[config.mk]
export PLATFORM = asap7
export DESIGN_NAME = multadd_divider
export DESIGN_NICKNAME = d
export VERILOG_FILES = /design/src/rtl/multadd_pkg.sv /design/src/rtl/multadd_div_step.sv /design/src/rtl/multadd_divider.sv
export SDC_FILE = /design/constraint.sdc
export NUM_CORES = 1
export LEC_CHECK = 0
export ABC_AREA = 1
export BUFFER_PORTS_ARGS = -buffer_cell BUFx2_ASAP7_75t_R
export CAP_MARGIN = 20
export CORE_ASPECT_RATIO = 1.5
export CORE_MARGIN = 0.75
export CORE_UTILIZATION = 60
export CORNER = WC
export CTS_BUF_LIST = BUFx2_ASAP7_75t_R BUFx4_ASAP7_75t_R BUFx8_ASAP7_75t_R
export DETAILED_ROUTE_END_ITERATION = 8
export PLACE_DENSITY_LB_ADDON = 0.3
export SYNTH_ARGS = -nofsm -noshare
export SYNTH_HDL_FRONTEND = slang
export SYNTH_SLANG_ARGS = --single-unit
[constraint.sdc]
# times in ps, capacitances in fF
create_clock -name iCLK -period 1510 [get_ports iCLK]
set_clock_uncertainty 10 [all_clocks]
set_input_delay 75.5 -clock iCLK [delete_from_list [all_inputs] [get_ports iCLK]]
set_output_delay 75.5 -clock iCLK [all_outputs]
set_load 10 [all_outputs]
[src/rtl/multadd_pkg.sv]
// Shared definitions for the multiply-add divider: FSM state encoding,
// default datapath widths and the step-counter width helper.
package multadd_pkg;

  // Defaults match the multiply-add unit: 17-bit result bus, 8-bit operands.
  localparam int DEF_DIVIDEND_W = 17;
  localparam int DEF_DIVISOR_W  = 8;

  // Step counter must be able to hold DIVIDEND_W itself.
  function automatic int stepCntWidth(input int dividendW);
    return $clog2(dividendW + 1);
  endfunction

  localparam int DEF_STEP_CNT_W = stepCntWidth(DEF_DIVIDEND_W);

  typedef enum logic [1:0] {
    IDLE = 2'd0,
    RUN  = 2'd1,
    DONE = 2'd2
  } divState_t;

endpackage : multadd_pkg

[src/rtl/multadd_div_step.sv]
// One combinational restoring-division step: shift the next dividend bit
// into the partial remainder, trial-subtract the divisor, keep or restore.
module multadd_div_step
  import multadd_pkg::*;
#(
  parameter int DIVISOR_W = DEF_DIVISOR_W
) (
  input  logic [DIVISOR_W:0]   partRem,
  input  logic                 dividendBit,
  input  logic [DIVISOR_W-1:0] divisor,
  output logic [DIVISOR_W:0]   newRem,
  output logic                 quotBit
);

  logic [DIVISOR_W:0] shifted;
  logic [DIVISOR_W:0] trial;

  // Shift, trial-subtract and select the restored or reduced remainder.
  always_comb begin
    // NOTE: every variable is assigned on every path through this block, so
    // no latch can be inferred.
    shifted = {partRem[DIVISOR_W-1:0], dividendBit};
    trial   = shifted - {1'b0, divisor};
    // A set top bit means the shifted value overflowed DIVISOR_W+1 bits and
    // certainly exceeds the divisor; otherwise the borrow bit is the sign.
    quotBit = partRem[DIVISOR_W] | ~trial[DIVISOR_W];
    newRem  = quotBit ? trial : shifted;
  end

endmodule : multadd_div_step

[src/rtl/multadd_divider.sv]
// Sequential restoring divider downstream of the multiply-add unit.
// Produces one quotient bit per clock with a start/busy/done handshake.
// Optional self-check of quotient*divisor+remainder is enabled by defining
// MULTADD_DIV_CHECK_EN; without it oCHK_ERR is tied low.
module multadd_divider
  import multadd_pkg::*;
#(
  parameter int DIVIDEND_W = DEF_DIVIDEND_W,
  parameter int DIVISOR_W  = DEF_DIVISOR_W
) (
  input  logic                  iCLK,
  input  logic                  iRST,
  input  logic                  iSTART,
  input  logic [DIVIDEND_W-1:0] iDIVIDEND,
  input  logic [DIVISOR_W-1:0]  iDIVISOR,
  output logic                  oBUSY,
  output logic                  oDONE,
  output logic [DIVIDEND_W-1:0] oQUOTIENT,
  output logic [DIVISOR_W-1:0]  oREMAINDER,
  output logic                  oDIV0,
  output logic                  oCHK_ERR
);

  localparam int CNT_W = stepCntWidth(DIVIDEND_W);

  divState_t             state;
  logic [DIVIDEND_W-1:0] shiftReg;    // dividend bits shift out, quotient bits shift in
  logic [DIVISOR_W-1:0]  divisorReg;
  logic [DIVISOR_W:0]    partRem;
  logic [CNT_W-1:0]      stepCnt;

  logic [DIVISOR_W:0]    nextRem;
  logic                  quotBit;
  logic [DIVIDEND_W-1:0] nextQuot;
  logic                  startAccept;
  logic                  lastStep;

  multadd_div_step #(
    .DIVISOR_W (DIVISOR_W)
  ) uStep (
    .partRem     (partRem),
    .dividendBit (shiftReg[DIVIDEND_W-1]),
    .divisor     (divisorReg),
    .newRem      (nextRem),
    .quotBit     (quotBit)
  );

  assign nextQuot    = {shiftReg[DIVIDEND_W-2:0], quotBit};
  assign startAccept = iSTART && (state != RUN);
  assign lastStep    = (state == RUN) && (stepCnt == CNT_W'(1));

  // Control FSM and datapath registers; results are registered outputs.
  always_ff @(posedge iCLK or posedge iRST) begin
    if (iRST) begin
      state      <= IDLE;
      shiftReg   <= '0;
      divisorReg <= '0;
      partRem    <= '0;
      stepCnt    <= '0;
      oBUSY      <= 1'b0;
      oDONE      <= 1'b0;
      oQUOTIENT  <= '0;
      oREMAINDER <= '0;
      oDIV0      <= 1'b0;
    end else begin
      // NOTE: non-blocking assignments so every register here samples the
      // pre-edge values of the others, independent of statement order.
      oDONE <= 1'b0;
      case (state)
        IDLE, DONE: begin
          state <= IDLE;
          if (startAccept) begin
            shiftReg   <= iDIVIDEND;
            divisorReg <= iDIVISOR;
            partRem    <= '0;
            stepCnt    <= CNT_W'(DIVIDEND_W);
            if (iDIVISOR == '0) begin
              // Divide-by-zero completes at once without a RUN phase.
              state      <= DONE;
              oDONE      <= 1'b1;
              oQUOTIENT  <= '1;
              oREMAINDER <= '0;
              oDIV0      <= 1'b1;
            end else begin
              state <= RUN;
              oBUSY <= 1'b1;
            end
          end
        end
        RUN: begin
          shiftReg <= nextQuot;
          partRem  <= nextRem;
          stepCnt  <= stepCnt - CNT_W'(1);
          if (lastStep) begin
            state      <= DONE;
            oBUSY      <= 1'b0;
            oDONE      <= 1'b1;
            oQUOTIENT  <= nextQuot;
            // Remainder is always below the divisor, so the top bit is zero.
            oREMAINDER <= nextRem[DIVISOR_W-1:0];
            oDIV0      <= 1'b0;
          end
        end
        default: state <= IDLE;
      endcase
    end
  end

`ifdef MULTADD_DIV_CHECK_EN
  logic [DIVIDEND_W-1:0]           capturedDividend;
  logic [DIVIDEND_W+DIVISOR_W-1:0] rebuilt;
  logic                            chkMismatch;

  // Rebuild the dividend from the final quotient and remainder.
  always_comb begin
    rebuilt = {{DIVISOR_W{1'b0}}, nextQuot} * {{DIVIDEND_W{1'b0}}, divisorReg}
            + {{DIVIDEND_W{1'b0}}, nextRem[DIVISOR_W-1:0]};
    chkMismatch = (rebuilt != {{DIVISOR_W{1'b0}}, capturedDividend});
  end

  // Capture the dividend on acceptance and flag a mismatch with oDONE.
  always_ff @(posedge iCLK or posedge iRST) begin
    if (iRST) begin
      capturedDividend <= '0;
      oCHK_ERR         <= 1'b0;
    end else if (startAccept) begin
      capturedDividend <= iDIVIDEND;
      oCHK_ERR         <= 1'b0;
    end else if (lastStep) begin
      oCHK_ERR <= chkMismatch;
    end
  end
`else
  assign oCHK_ERR = 1'b0;
`endif

endmodule : multadd_divider

# ---- Yosys cells after proc, flatten, opt, wreduce, memory -nomap -nowiden
# Index checks and enable logic that the tools add are counted.
dict set report totals {
  out_inout_bits 29
  in_bits 28
  elab_cells 62
  ff_bits 69
}
dict set report classes {
  mux 30
  n_eq_ne 8
  add_sub_neg 2
  bitwise 2
  reduce_logical 10
}
# cell count
set ops {}
lappend ops {{two-way mux 17 bit} 4}
lappend ops {{case mux 17 bit (2 select lines)} 2}
lappend ops {{two-way mux 8 bit} 3}
lappend ops {{two-way mux 9 bit} 2}
lappend ops {{case mux 9 bit (2 select lines)} 1}
lappend ops {{case mux 8 bit (2 select lines)} 1}
lappend ops {{case mux 5 bit (2 select lines)} 1}
lappend ops {{subtractor 9 x 8 -> 9 bit} 1}
lappend ops {{logical NOT 8 bit} 1}
lappend ops {{two-way mux 1 bit} 8}
lappend ops {{!= test 2 bit, second input constant} 4}
lappend ops {{AND reduction 4 bit} 2}
lappend ops {{two-way mux 2 bit} 3}
lappend ops {{case mux 1 bit (2 select lines)} 3}
lappend ops {{equality test 5 x 1 -> 1 bit, second input constant} 1}
lappend ops {{two-way mux 5 bit} 1}
lappend ops {{subtractor 5 x 1 -> 5 bit, second input constant} 1}
lappend ops {{case mux 2 bit (2 select lines)} 1}
lappend ops {{AND reduction 2 bit} 2}
lappend ops {{equality test 2 x 1 -> 1 bit, second input constant} 1}
lappend ops {{equality test 2 bit, second input constant} 1}
lappend ops {{logical AND 1 bit} 2}
lappend ops {{logical NOT 2 bit} 1}
lappend ops {{!= test 2 x 1 -> 1 bit, second input constant} 1}
lappend ops {{other kinds (4)} 4}

# ---- Longest topological paths before layout
# Gate-level depths: netlist (run 1).
dict set report logic_depth {
  ltp_word 6
  ltp_mapped 11
  ltp_nobuf 11
}

# ---- By module
# From an unflattened synthesis (run 1), not the netlist that was laid out.
dict set report hier_totals {
  hier_cells 517
  area_unflattened_um2 66.878
}
# mod cells_per_inst instances seq_area_each_um2 area_each_um2
set modules_own_cells {}
lappend modules_own_cells {multadd_divider 399 1 26.157 55.156}
lappend modules_own_cells {multadd_div_step 118 1 0.000 11.722}

# ---- Worst setup path before layout (run 1)
# OpenSTA, ideal clock, no wires.
dict set report synth_timing {
  kind {reg-to-reg}
  from {register shiftReg[16]}
  to {register oQUOTIENT[0]}
  stages_incl_launch_ff 10
  synth_period_minus_slack_ps 569.5
  n_path_buf 0
  setup_ps 34.4
  slack_ps 940.5
  arrival_time_ps 525.1
  required_time_ps 1465.6
  cell_sequence {DFFASRHQNx1 INVx1 NOR2x1 FAx1 AOI21x1 OAI21x1 AOI211x1 OAI21x1 OR2x2 AO21x2}
}
dict set report synth_between {
  elab_chain_len 5
}
# item line
set synth_rtl {}
lappend synth_rtl {{start: declaration} multadd_divider.sv:27} ;# logic [DIVIDEND_W-1:0] shiftReg;
lappend synth_rtl {{start signal: assignment} multadd_divider.sv:73} ;# shiftReg <= iDIVIDEND;
lappend synth_rtl {{start signal: assignment} multadd_divider.sv:91} ;# shiftReg <= nextQuot;
lappend synth_rtl {{subtractor 9 x 8 -> 9 bit} multadd_div_step.sv:23} ;# trial = shifted - {1'b0, divisor};
lappend synth_rtl {{inverter 1 bit} multadd_div_step.sv:26} ;# quotBit = partRem[DIVISOR_W] | ~trial[DIVISOR_W];
lappend synth_rtl {{OR 1 bit} multadd_div_step.sv:26}
lappend synth_rtl {{two-way mux 17 bit} multadd_divider.sv:94} ;# if (lastStep) begin
lappend synth_rtl {{case mux 17 bit (2 select lines)} multadd_divider.sv:69} ;# case (state)
lappend synth_rtl {{end signal: assignment} multadd_divider.sv:98} ;# oQUOTIENT <= nextQuot;
lappend synth_rtl {{end: declaration} multadd_divider.sv:18} ;# output logic [DIVIDEND_W-1:0] oQUOTIENT,
# Every way passes these cells. The select of a mux whose other input is x is not followed.
# A chain may end at the register's enable or synchronous reset.

# ---- Worst setup path in the final report (run 1)
dict set report layout_timing {
  from {register state[1]}
  to {register oQUOTIENT[14]}
}
dict set report layout_between {
  elab_chain_len 4
  word_cells_on_any_way 13
  classes_between {eq/ne: 6; mux: 1; reduce/logical: 6}
}
# item line
set layout_rtl {}
lappend layout_rtl {{start: declaration} multadd_divider.sv:26} ;# divState_t state;
lappend layout_rtl {{start signal: assignment} multadd_divider.sv:55} ;# state <= IDLE;
lappend layout_rtl {{start signal: assignment} multadd_divider.sv:71} ;# state <= IDLE;
lappend layout_rtl {{start signal: assignment} multadd_divider.sv:79} ;# state <= DONE;
lappend layout_rtl {{equality test 2 bit (tied with other cells)} multadd_divider.sv:69}
lappend layout_rtl {{OR reduction 2 bit (tied with other cells)} multadd_divider.sv:69}
lappend layout_rtl {{!= test 2 bit (no line) / nonzero test 2 bit (equally long branches)} n/a}
lappend layout_rtl {{AND reduction 4 bit (no line)} n/a}
# Several ways; a longest one is shown, not always the timed one.

==> impl_metrics.json, run 1 <==
{
  "end_kind": "register",
  "slowest_stage": "DFFASRHQNx1",
  "worst-path-stages": 10,
  "clock_sinks": 69,
  "insertion_delay_ps": 91,
  "pwr-share-comb_pct": 63.2,
  "dieWidth_um": 9.38,
  "worstSetupStartpointType": "register",
  "m4_usage_pct": 2.76,
  "holdWs_ps": 5.15,
  "period_minus_slack_ps": 831,
  "n_fill_cell": 502,
  "postCtsSetupRepairBufs": 0,
  "grt_pass1_wl_um": 1680,
  "netlist_instances": 393,
  "setup_viol": 0,
  "crit_family": "buffers and inverters",
  "worst_slew_pin_slew_ps": 226,
  "r2r_end": "oQUOTIENT[14]",
  "hold_viol_final": 0,
  "die_y_um": 13.3,
  "cpMostUsedCell": "NOR2x1",
  "synth_cell_types": 30,
  "path_clk_slew_ps": 34,
  "clockPowerShare_pct": 8.6,
  "io_buffer_count": 55,
  "power.total_uw": 330,
  "drt_iter0_markers": 89,
  "min_delay_worst_endpoint": "shiftReg[12]",
  "top_usage_layer": "M3",
  "track_usage_pct": 10.6,
  "status": "complete, no violations",
  "fmax_mhz": 1200,
  "fin_crit_sh_pct": 55.0,
  "seq_area_frac_synth_pct": 46.8,
  "cts_buffers": 9,
  "maxCapViolCount": 0,
  "via_per_inst": 6.26,
  "arrival_ps": 905,
  "async_reset_ff_share_pct": 100,
  "place_inst": 587,
  "drive_above_1_share_pct": 20.8,
  "layout.cells.non_filler": 605,
  "hold_start": "iDIVIDEND[12]",
  "crit_start": "state[1]",
  "reg2reg_depth": 10,
  "n_antenna_cell": 0,
  "power.leakage_uw": 0.534,
  "clockBufferDepth": 2,
  "r2r_start": "state[1]",
  "grt_pass1_vias": 3738,
  "route.detailed.drc": 0,
  "p_int_uw": 164,
  "ys.flop_type": "DFFASRHQNx1",
  "maxSlewHeadroom_pct": 29.3,
  "ir_drop_mv": 1.99,
  "drt_first_pass_iters": 4,
  "root_buffer": "BUFx4",
  "wire_per_inst_um": 1.67,
  "cp_max_fo": 38,
  "rsz0062_at_grt": "no",
  "p_sw_uw": 166,
  "grt_max_degree": 45,
  "hold_path.class": "input port to register",
  "final.setup.tns_ps": 0,
  "maxSlewViolCount": 0,
  "regToRegSetupSlack_ps": 679,
  "sw_frac_of_total_pct": 50.2,
  "start_util_pct": 61.5,
  "dieArea_um2": 125,
  "row_count": 43,
  "gp_congestion": 0.589,
  "pwr_density_cell_mw_per_mm2": 4990,
  "crit_chain": "INVx1, NOR2x1, BUFx3, INVx1, NOR2x1, NOR3x1, BUFx2, INVx2, NOR2x1, AO21x1",
  "h-tree-depth": 3,
  "holdPathStages": 3,
  "core-area_um2": 90.9,
  "seq_power_share_pct": 28.3,
  "required_ps": 1584,
  "ioPinCount": 57,
  "critical_path_buf_inv_count": 5,
  "cts_tree": "done",
  "hpwl_um": 783,
  "grt_overflow_total": 0,
  "synth_area_per_cell_um2": 0.142,
  "synth_seq_cells": 69,
  "area_delta_synth_final_pct": 18.2,
  "critPathMaxStageDelay_ps": 165,
  "totalWireLength_um": 1010,
  "ant_nets": 0,
  "grt_use_m2_pct": 20.3,
  "syn_area_um2": 55.9,
  "synth_warnings": 1,
  "use_m3_pct": 24.2,
  "layout.nets": 544,
  "vias": 3787,
  "crit_type": "register to register"
}
[layout make-up]
type	count	area [µm²]	area share, %
clock buffers	13	1.41	2.14
clock inverters	3	0.233	0.353
inverters	63	2.84	4.30
multi-input cells	239	25.4	38.4
flip-flops and latches	69	26.2	39.6
well taps	86	2.51	3.79
tie cells	70	3.06	4.63
repair buffers	62	4.53	6.86
[Yosys cell counts (all sizes together), types with 2 or more instances]
master      n  area, µm²
AND2        3      0.262
AND3       26       2.27
AO21       34       3.00
AOI21      40       4.67
AOI211      3      0.525
BUF        20       1.53
DFFASRHQN  69       26.2
FA          2      0.408
INV        63       2.81
NAND2      23       2.19
NOR2       50       4.55
NOR3        2      0.321
OA21        3      0.306
OAI21      14       1.63
OAI22      17       2.48
OR3         7      0.612
OR4         2      0.204
XNOR2       9       1.44
[state kept, by name, summed over array words and instances, names as in the netlist]
register,flops
oDIV0,1
divisorReg,8
oBUSY,1
shiftReg,17
partRem,9
state,2
stepCnt,5
oQUOTIENT,17
oREMAINDER,8
oDONE,1
[per-layer routing]
metal  vias up  wire length, µm
M7           -                0
M6           0                0
M5           2               48
M4          60               73
M3         206              589
M2        2078              297
M1        1441                -
[how the worst max path moves through the flow]
stage,endpoint
after floorplan,oQUOTIENT[0]
after global placement,oQUOTIENT[13]
after detailed placement,oQUOTIENT[13]
after CTS,oQUOTIENT[14]
after global routing,oQUOTIENT[1]
final,oQUOTIENT[14]
[tightest hold or removal path, cell delays in order]
cell,delay [ps]
BUFx2,24
AOI21x1,17
OAI22x1,15
[cells by family after synthesis]
kind of cell             count (synthesis)  share of synthesized area [%]
buffers and inverters                   83                           7.77
AO/OA/AOI/OAI                          112                           22.8
AND/OR/NAND/NOR                        115                           19.0
XOR/XNOR                                10                           2.87
flip-flops                              69                           46.8
adder cells (fa/ha/maj)                  2                          0.730
other                                    2                          0.156
[repair_timing]
action / in CTS / in global routing
resized for setup: 0 / 0
endpoints found under the hold margin: 0 / 2
hold buffers: 0 / 2
[through the flow]
stage / worst slack [ps] / cell area, µm² / utilization (%)
floorplan: 940 / 58.9 / -
global placement: 719 / 64.3 / 70.7
detailed placement: 704 / 64.3 / 70.7
CTS: 695 / 66.0 / 72.6
global route: 642 / 66.1 / 72.7
finish: 679 / 66.1 / 72.7
[cells in the final DEF, fill, tap and decap left out, types with 2 or more instances in the layout]
cell         count
AND2x2           3
AND3x1          26
AO21x1          32
AO21x2           2
AOI211x1         3
AOI21x1         40
BUFx2           63
BUFx4            9
BUFx8            2
DFFASRHQNx1     69
FAx1             2
INVx1           58
INVx2            4
INVx3            3
NAND2x1         20
NAND2x2          3
NOR2x1          47
NOR2x2           3
NOR3x1           2
OA21x2           3
OAI21x1         14
OAI22x1         17
OR3x1            7
OR4x1            2
TIEHIx1         69
XNOR2x2          9
[power groups by stage]
stage | clock (µW) | sequential, µW | combinational, µW
after floorplan | 0 | 89.7 | 186
after global placement | 0 | 93.8 | 205
after detailed placement | 0 | 94.3 | 208
after CTS | 28.4 | 93.2 | 208
after global routing | 29.9 | 94.6 | 217
final | 28.3 | 93.1 | 208
Note: power is estimated with default switching activity, not from simulation.
==> inputs of run 2 (changes only) <==
==> constraint.sdc (replaced) <==
# times in ps, capacitances in fF
create_clock -name iCLK -period 790 [get_ports iCLK]
set_clock_uncertainty 10 [all_clocks]
set_input_delay 39.5 -clock iCLK [delete_from_list [all_inputs] [get_ports iCLK]]
set_output_delay 39.5 -clock iCLK [all_outputs]
set_load 10 [all_outputs]
==> run 2 against run 1 <==
Wire length up 5.9%. Sequential share of layout area down 1.6 points. Register-to-register slack worse by 500 ps. Utilization up 3.1 points. Die area unchanged. Critical path type unchanged. Critical endpoint is now shiftReg[0].
==> impl_metrics.json, run 2 (same netlist as run 1, synthesis figures left out) <==
{
  "insertion_delay_ps": 92,
  "critPathMaxStageDelay_ps": 121,
  "clockBufferDepth": 2,
  "dieArea_um2": 125,
  "required_ps": 843,
  "drt_first_pass_iters": 4,
  "fin_crit_sh_pct": 77.4,
  "cp_max_fo": 9,
  "grt_pass1_vias": 3878,
  "fmax_mhz": 1640,
  "rsz0062_at_grt": "no",
  "seq_area_um2": 26.2,
  "clock_sinks": 69,
  "status": "complete, no violations",
  "crit_type": "register to register",
  "crit_family": "compound AO/OA/AOI/OAI gates",
  "area_delta_synth_final_pct": 23.2,
  "grt_max_degree": 45,
  "final_common_cell": "BUFx2",
  "io_buffer_count": 55,
  "hpwl_um": 784,
  "regToRegSetupSlack_ps": 179,
  "root_buffer": "BUFx4",
  "start_util_pct": 61.5,
  "grt_overflow_total": 0,
  "fin_ws_ps": 179,
  "ioPinCount": 57,
  "track_usage_pct": 11.1,
  "ir_drop_mv": 4.04,
  "n_antenna_cell": 0,
  "wire_per_inst_um": 1.65,
  "path_clk_slew_ps": 33,
  "vias": 4007,
  "cpMostUsedCell": "OAI21x1",
  "drt_iter0_markers": 121,
  "layout_common_cells": "105 x BUFx2, 69 x DFFASRHQNx1, 69 x TIEHIx1",
  "n_fill_cell": 439,
  "maxCapViolCount": 0,
  "cts_buffers": 9,
  "holdWs_ps": 4.52,
  "critical_path_buf_inv_count": 1,
  "final.setup.tns_ps": 0,
  "crit_chain": "INVx1, NOR2x1, FAx1, AOI21x1, OAI21x1, AOI211x1, OAI21x1, OR2x2, AO21x2",
  "gp_congestion": 0.583,
  "arrival_ps": 664,
  "layout.nets": 587,
  "power.leakage_uw": 0.568,
  "place_ws_ps": 182,
  "dieWidth_um": 9.38,
  "worst_slew_pin_slew_ps": 218,
  "largest_registers": "oQUOTIENT: 17 flops, shiftReg: 17 flops, partRem: 9 flops",
  "setup_viol": 0,
  "hold_viol_final": 0,
  "maxSlewViolCount": 0,
  "period_minus_slack_ps": 611,
  "hold_path.class": "input port to asynchronous set/reset pin",
  "h-tree-depth": 3,
  "via_per_inst": 6.19,
  "core-area_um2": 90.9,
  "row_count": 43,
  "place_inst": 588,
  "slowest_stage": "DFFASRHQNx1",
  "worstSetupStartpointType": "register",
  "pwr_density_cell_mw_per_mm2": 9060,
  "end_kind": "register",
  "grt_pass1_wl_um": 1770,
  "route.detailed.drc": 0,
  "layout.cells.non_filler": 647,
  "totalWireLength_um": 1070,
  "multi_input_area_um2": 25.4,
  "maxSlewHeadroom_pct": 31.8,
  "ant_nets": 0,
  "drive_above_1_share_pct": 26.7,
  "die_y_um": 13.3,
  "cts_tree": "done"
}
-- run 2: metrics by stage --
step / instance area (µm²) / utilization (%) / power, µW
6_report: 68.9 / 75.8 / 625
2_1_floorplan: 58.9 / - / 526
3_5_place_dp: 64.4 / 70.8 / 576
3_3_place_gp: 64.4 / 70.8 / 570
4_1_cts: 68.9 / 75.8 / 625
5_1_grt: 68.9 / 75.8 / 647
-- run 2: where the power goes --
part | internal, µW | switching (µW)
logic | 144 | 257
registers | 145 | 31.8
clock network | 18.7 | 27.9
-- run 2: layer usage --
layer / share of wire (%) / up-vias / track usage, % / wire (µm)
M4: 7.6 / 65 / 2.80 / 81
M3: 59 / 232 / 25.7 / 628
M6: 0 / 0 / 0 / 0
M2: 30 / 2184 / 20.9 / 316
M5: 4.0 / 0 / 4.50 / 43
M7: 0 / - / 0 / 0
M1: - / 1526 / - / -
-- run 2: worst register-to-register path, stage by stage (launching register included) --
cell and delay (ps):
DFFASRHQNx1 121, INVx1 29, NOR2x1 24, FAx1 66
AOI21x1 36, OAI21x1 56, AOI211x1 60, OAI21x1 88
OR2x2 63, AO21x2 30
-- run 2: cell type report --
class / instances / area share, %
multi-input cells: 239 / 36.8
clock inverters: 5 / 0.487
tie cells: 70 / 4.44
clock buffers: 10 / 1.44
inverters: 63 / 4.13
well taps: 86 / 3.64
flip-flops and latches: 69 / 38.0
repair buffers: 105 / 11.1
-- run 2: worst paths after layout --
check | from | to | depth (start not counted)
min reg2reg | shiftReg[8] | shiftReg[8] | 1
max reg2reg | shiftReg[16] | shiftReg[0] | 9
max in group asynchronous | iRST | partRem[8] | 4
max | shiftReg[16] | shiftReg[0] | 9
min in group iCLK | iDIVISOR[1] | divisorReg[1] | 4
min | iRST | shiftReg[11] | 3
-- run 2: what timing repair did --
action,in CTS,in global routing
setup buffers,0,0
gates resized for setup,0,0
hold buffers,44,0
hold endpoints to repair,69,0
==> inputs of run 3 (changes only) <==
--- a/config.mk
+++ b/config.mk
@@ -10,7 +10,7 @@
 export CAP_MARGIN = 20
 export CORE_ASPECT_RATIO = 1.5
 export CORE_MARGIN = 0.75
-export CORE_UTILIZATION = 60
+export CORE_UTILIZATION = 54
 export CORNER = WC
 export CTS_BUF_LIST = BUFx2_ASAP7_75t_R BUFx4_ASAP7_75t_R BUFx8_ASAP7_75t_R
 export DETAILED_ROUTE_END_ITERATION = 8
==> constraint.sdc (replaced) <==
# times in ps, capacitances in fF
create_clock -name iCLK -period 550 [get_ports iCLK]
set_clock_uncertainty 10 [all_clocks]
set_input_delay 27.5 -clock iCLK [delete_from_list [all_inputs] [get_ports iCLK]]
set_output_delay 27.5 -clock iCLK [all_outputs]
set_load 10 [all_outputs]
==> run 3 against run 2 <==
The flow now finishes with violations (negative hold slack). Fmax is 15% higher. Highest routed layer unchanged. Critical endpoint is now partRem[3]. Sequential share of layout area is 1.1 points lower. Clock-buffer cell count stayed put. Sequential power is 38% higher. Global-route usage is 1.1 points lower. Critical path type unchanged. Largest power group unchanged. Largest cell class unchanged. Critical path depth is 3 higher. Wire length is 1.0% higher.
==> impl_metrics.json, run 3 (same netlist as run 1, synthesis figures left out) <==
{
  "worst_slew_pin_slew_ps": 268,
  "crit_chain": "INVx1, NOR2x1, FAx1, OAI22x1, OAI21x1, NAND2x2, AOI21x1, OAI21x1, BUFx6f, NOR2x1, OAI21x1, NAND2x1",
  "area_delta_synth_final_pct": 27.0,
  "maxSlewViolCount": 0,
  "pwr_density_cell_mw_per_mm2": 13000,
  "status": "complete, but fails checks",
  "holdWs_ps": -1.33,
  "r2r_start": "shiftReg[16]",
  "rsz0062_at_grt": "yes",
  "cpMostUsedCell": "OAI21x1",
  "arrival_ps": 584,
  "h-tree-depth": 3,
  "regToRegSetupSlack_ps": 16,
  "maxCapViolCount": 0,
  "crit_family": "compound AO/OA/AOI/OAI gates",
  "die_y_um": 14.0,
  "required_ps": 600,
  "drive_above_1_share_pct": 29.7,
  "largest_registers": "oQUOTIENT: 17 flops, shiftReg: 17 flops, partRem: 9 flops",
  "hpwl_um": 792,
  "setup_viol": 0,
  "row_count": 45,
  "fin_ws_ps": 16.4,
  "cp_max_fo": 7,
  "worstSetupStartpointType": "register",
  "drt_iter0_markers": 46,
  "dieArea_um2": 137,
  "final_common_cell": "BUFx2",
  "multi_input_area_um2": 25.4,
  "grt_pass1_vias": 3866,
  "end_kind": "register",
  "place_ws_ps": 6.05,
  "clock_sinks": 69,
  "cts_tree": "done",
  "wire_per_inst_um": 1.60,
  "via_per_inst": 5.93,
  "dieWidth_um": 9.81,
  "path_clk_slew_ps": 36,
  "layout.nets": 610,
  "ioPinCount": 57,
  "n_fill_cell": 512,
  "fmax_mhz": 1870,
  "hold_viol_final": 1,
  "fin_util_pct": 70.8,
  "hold_path.class": "input port to asynchronous set/reset pin",
  "reg2reg_depth": 12,
  "maxSlewHeadroom_pct": 16.4,
  "drt_first_pass_iters": 4,
  "cts_buffers": 9,
  "crit_type": "register to register",
  "seq_area_um2": 26.2,
  "violations": "negative hold slack",
  "place_inst": 601,
  "r2r_end": "partRem[3]",
  "power.leakage_uw": 0.599,
  "route.detailed.drc": 0,
  "root_buffer": "BUFx4",
  "track_usage_pct": 10.0,
  "period_minus_slack_ps": 534,
  "totalWireLength_um": 1080,
  "ir_drop_mv": 3.14,
  "ant_nets": 0,
  "critPathMaxStageDelay_ps": 96,
  "n_antenna_cell": 0,
  "start_util_pct": 55.7,
  "slowest_stage": "DFFASRHQNx1",
  "grt_overflow_total": 0,
  "io_buffer_count": 55,
  "gp_congestion": 0.538,
  "layout.cells.non_filler": 675,
  "core-area_um2": 100,
  "vias": 4002,
  "grt_max_degree": 55,
  "power.total_uw": 924,
  "fin_crit_sh_pct": 97.0,
  "insertion_delay_ps": 92,
  "clockBufferDepth": 2,
  "layout_common_cells": "122 x BUFx2, 69 x DFFASRHQNx1, 69 x TIEHIx1",
  "grt_pass1_wl_um": 1760,
  "critical_path_buf_inv_count": 2
}
==> run 3: cell types whose count changed in the layout (fill, tap and decap cells not counted) <==
cell	change
BUFx2	+17
BUFx3	+4
BUFx6f	+2
INVx2	-2
INVx3	+2
INVx5	+1
==> run 3: per-layer routing <==
layer / global-route usage [%] / vias up / routed length (µm)
M1: - / 1573 / -
M3: 24.0 / 191 / 635
M6: 0 / 0 / 0
M7: 0 / - / 0
M2: 18.2 / 2185 / 332
M4: 2.41 / 53 / 74
M5: 3.57 / 0 / 38
==> run 3: layout make-up <==
class / instances / area share [%]
timing repair buffer: 128 / 13.4
tap: 90 / 3.69
clock buffer: 10 / 1.40
inverter: 63 / 4.00
sequential: 69 / 36.8
tie: 70 / 4.31
multi-input combinational: 239 / 35.7
clock inverter: 6 / 0.657
==> run 3: worst max-delay path by stage <==
stage	start	to	slack, ps	cells after the start
floorplan	shiftReg[16]	oQUOTIENT[0]	-13	9
finish	shiftReg[16]	partRem[3]	16	12
CTS	shiftReg[16]	oREMAINDER[2]	2	11
global placement	shiftReg[16]	oREMAINDER[3]	21	11
detailed placement	divisorReg[0]	oREMAINDER[5]	6	10
global route	shiftReg[16]	partRem[5]	-4	12
==> run 3: worst min-delay path: stages <==
cell	delay, ps
BUFx2	23
BUFx2	29
INVx3	81
==> run 3: metrics by stage <==
stage,TNS (ps),cell area (µm²)
CTS,0,70.5
detailed placement,0,65.3
floorplan,-45.1,58.9
global route,-19.3,71.0
global placement,0,65.3
finish,0,71.0
==> run 3: power breakdown <==
part	internal, µW	total [µW]	switching (µW)
combinational	225	608	383
sequential	208	245	37.0
clock	28.2	70.5	42.3
total	460	924	463
==> run 3: timing repair <==
action,in CTS,in global routing
hold buffers,51,1
hold endpoints to repair,80,1
endpoints found under the setup margin,0,15
gates resized for setup,0,3
setup buffers,0,6
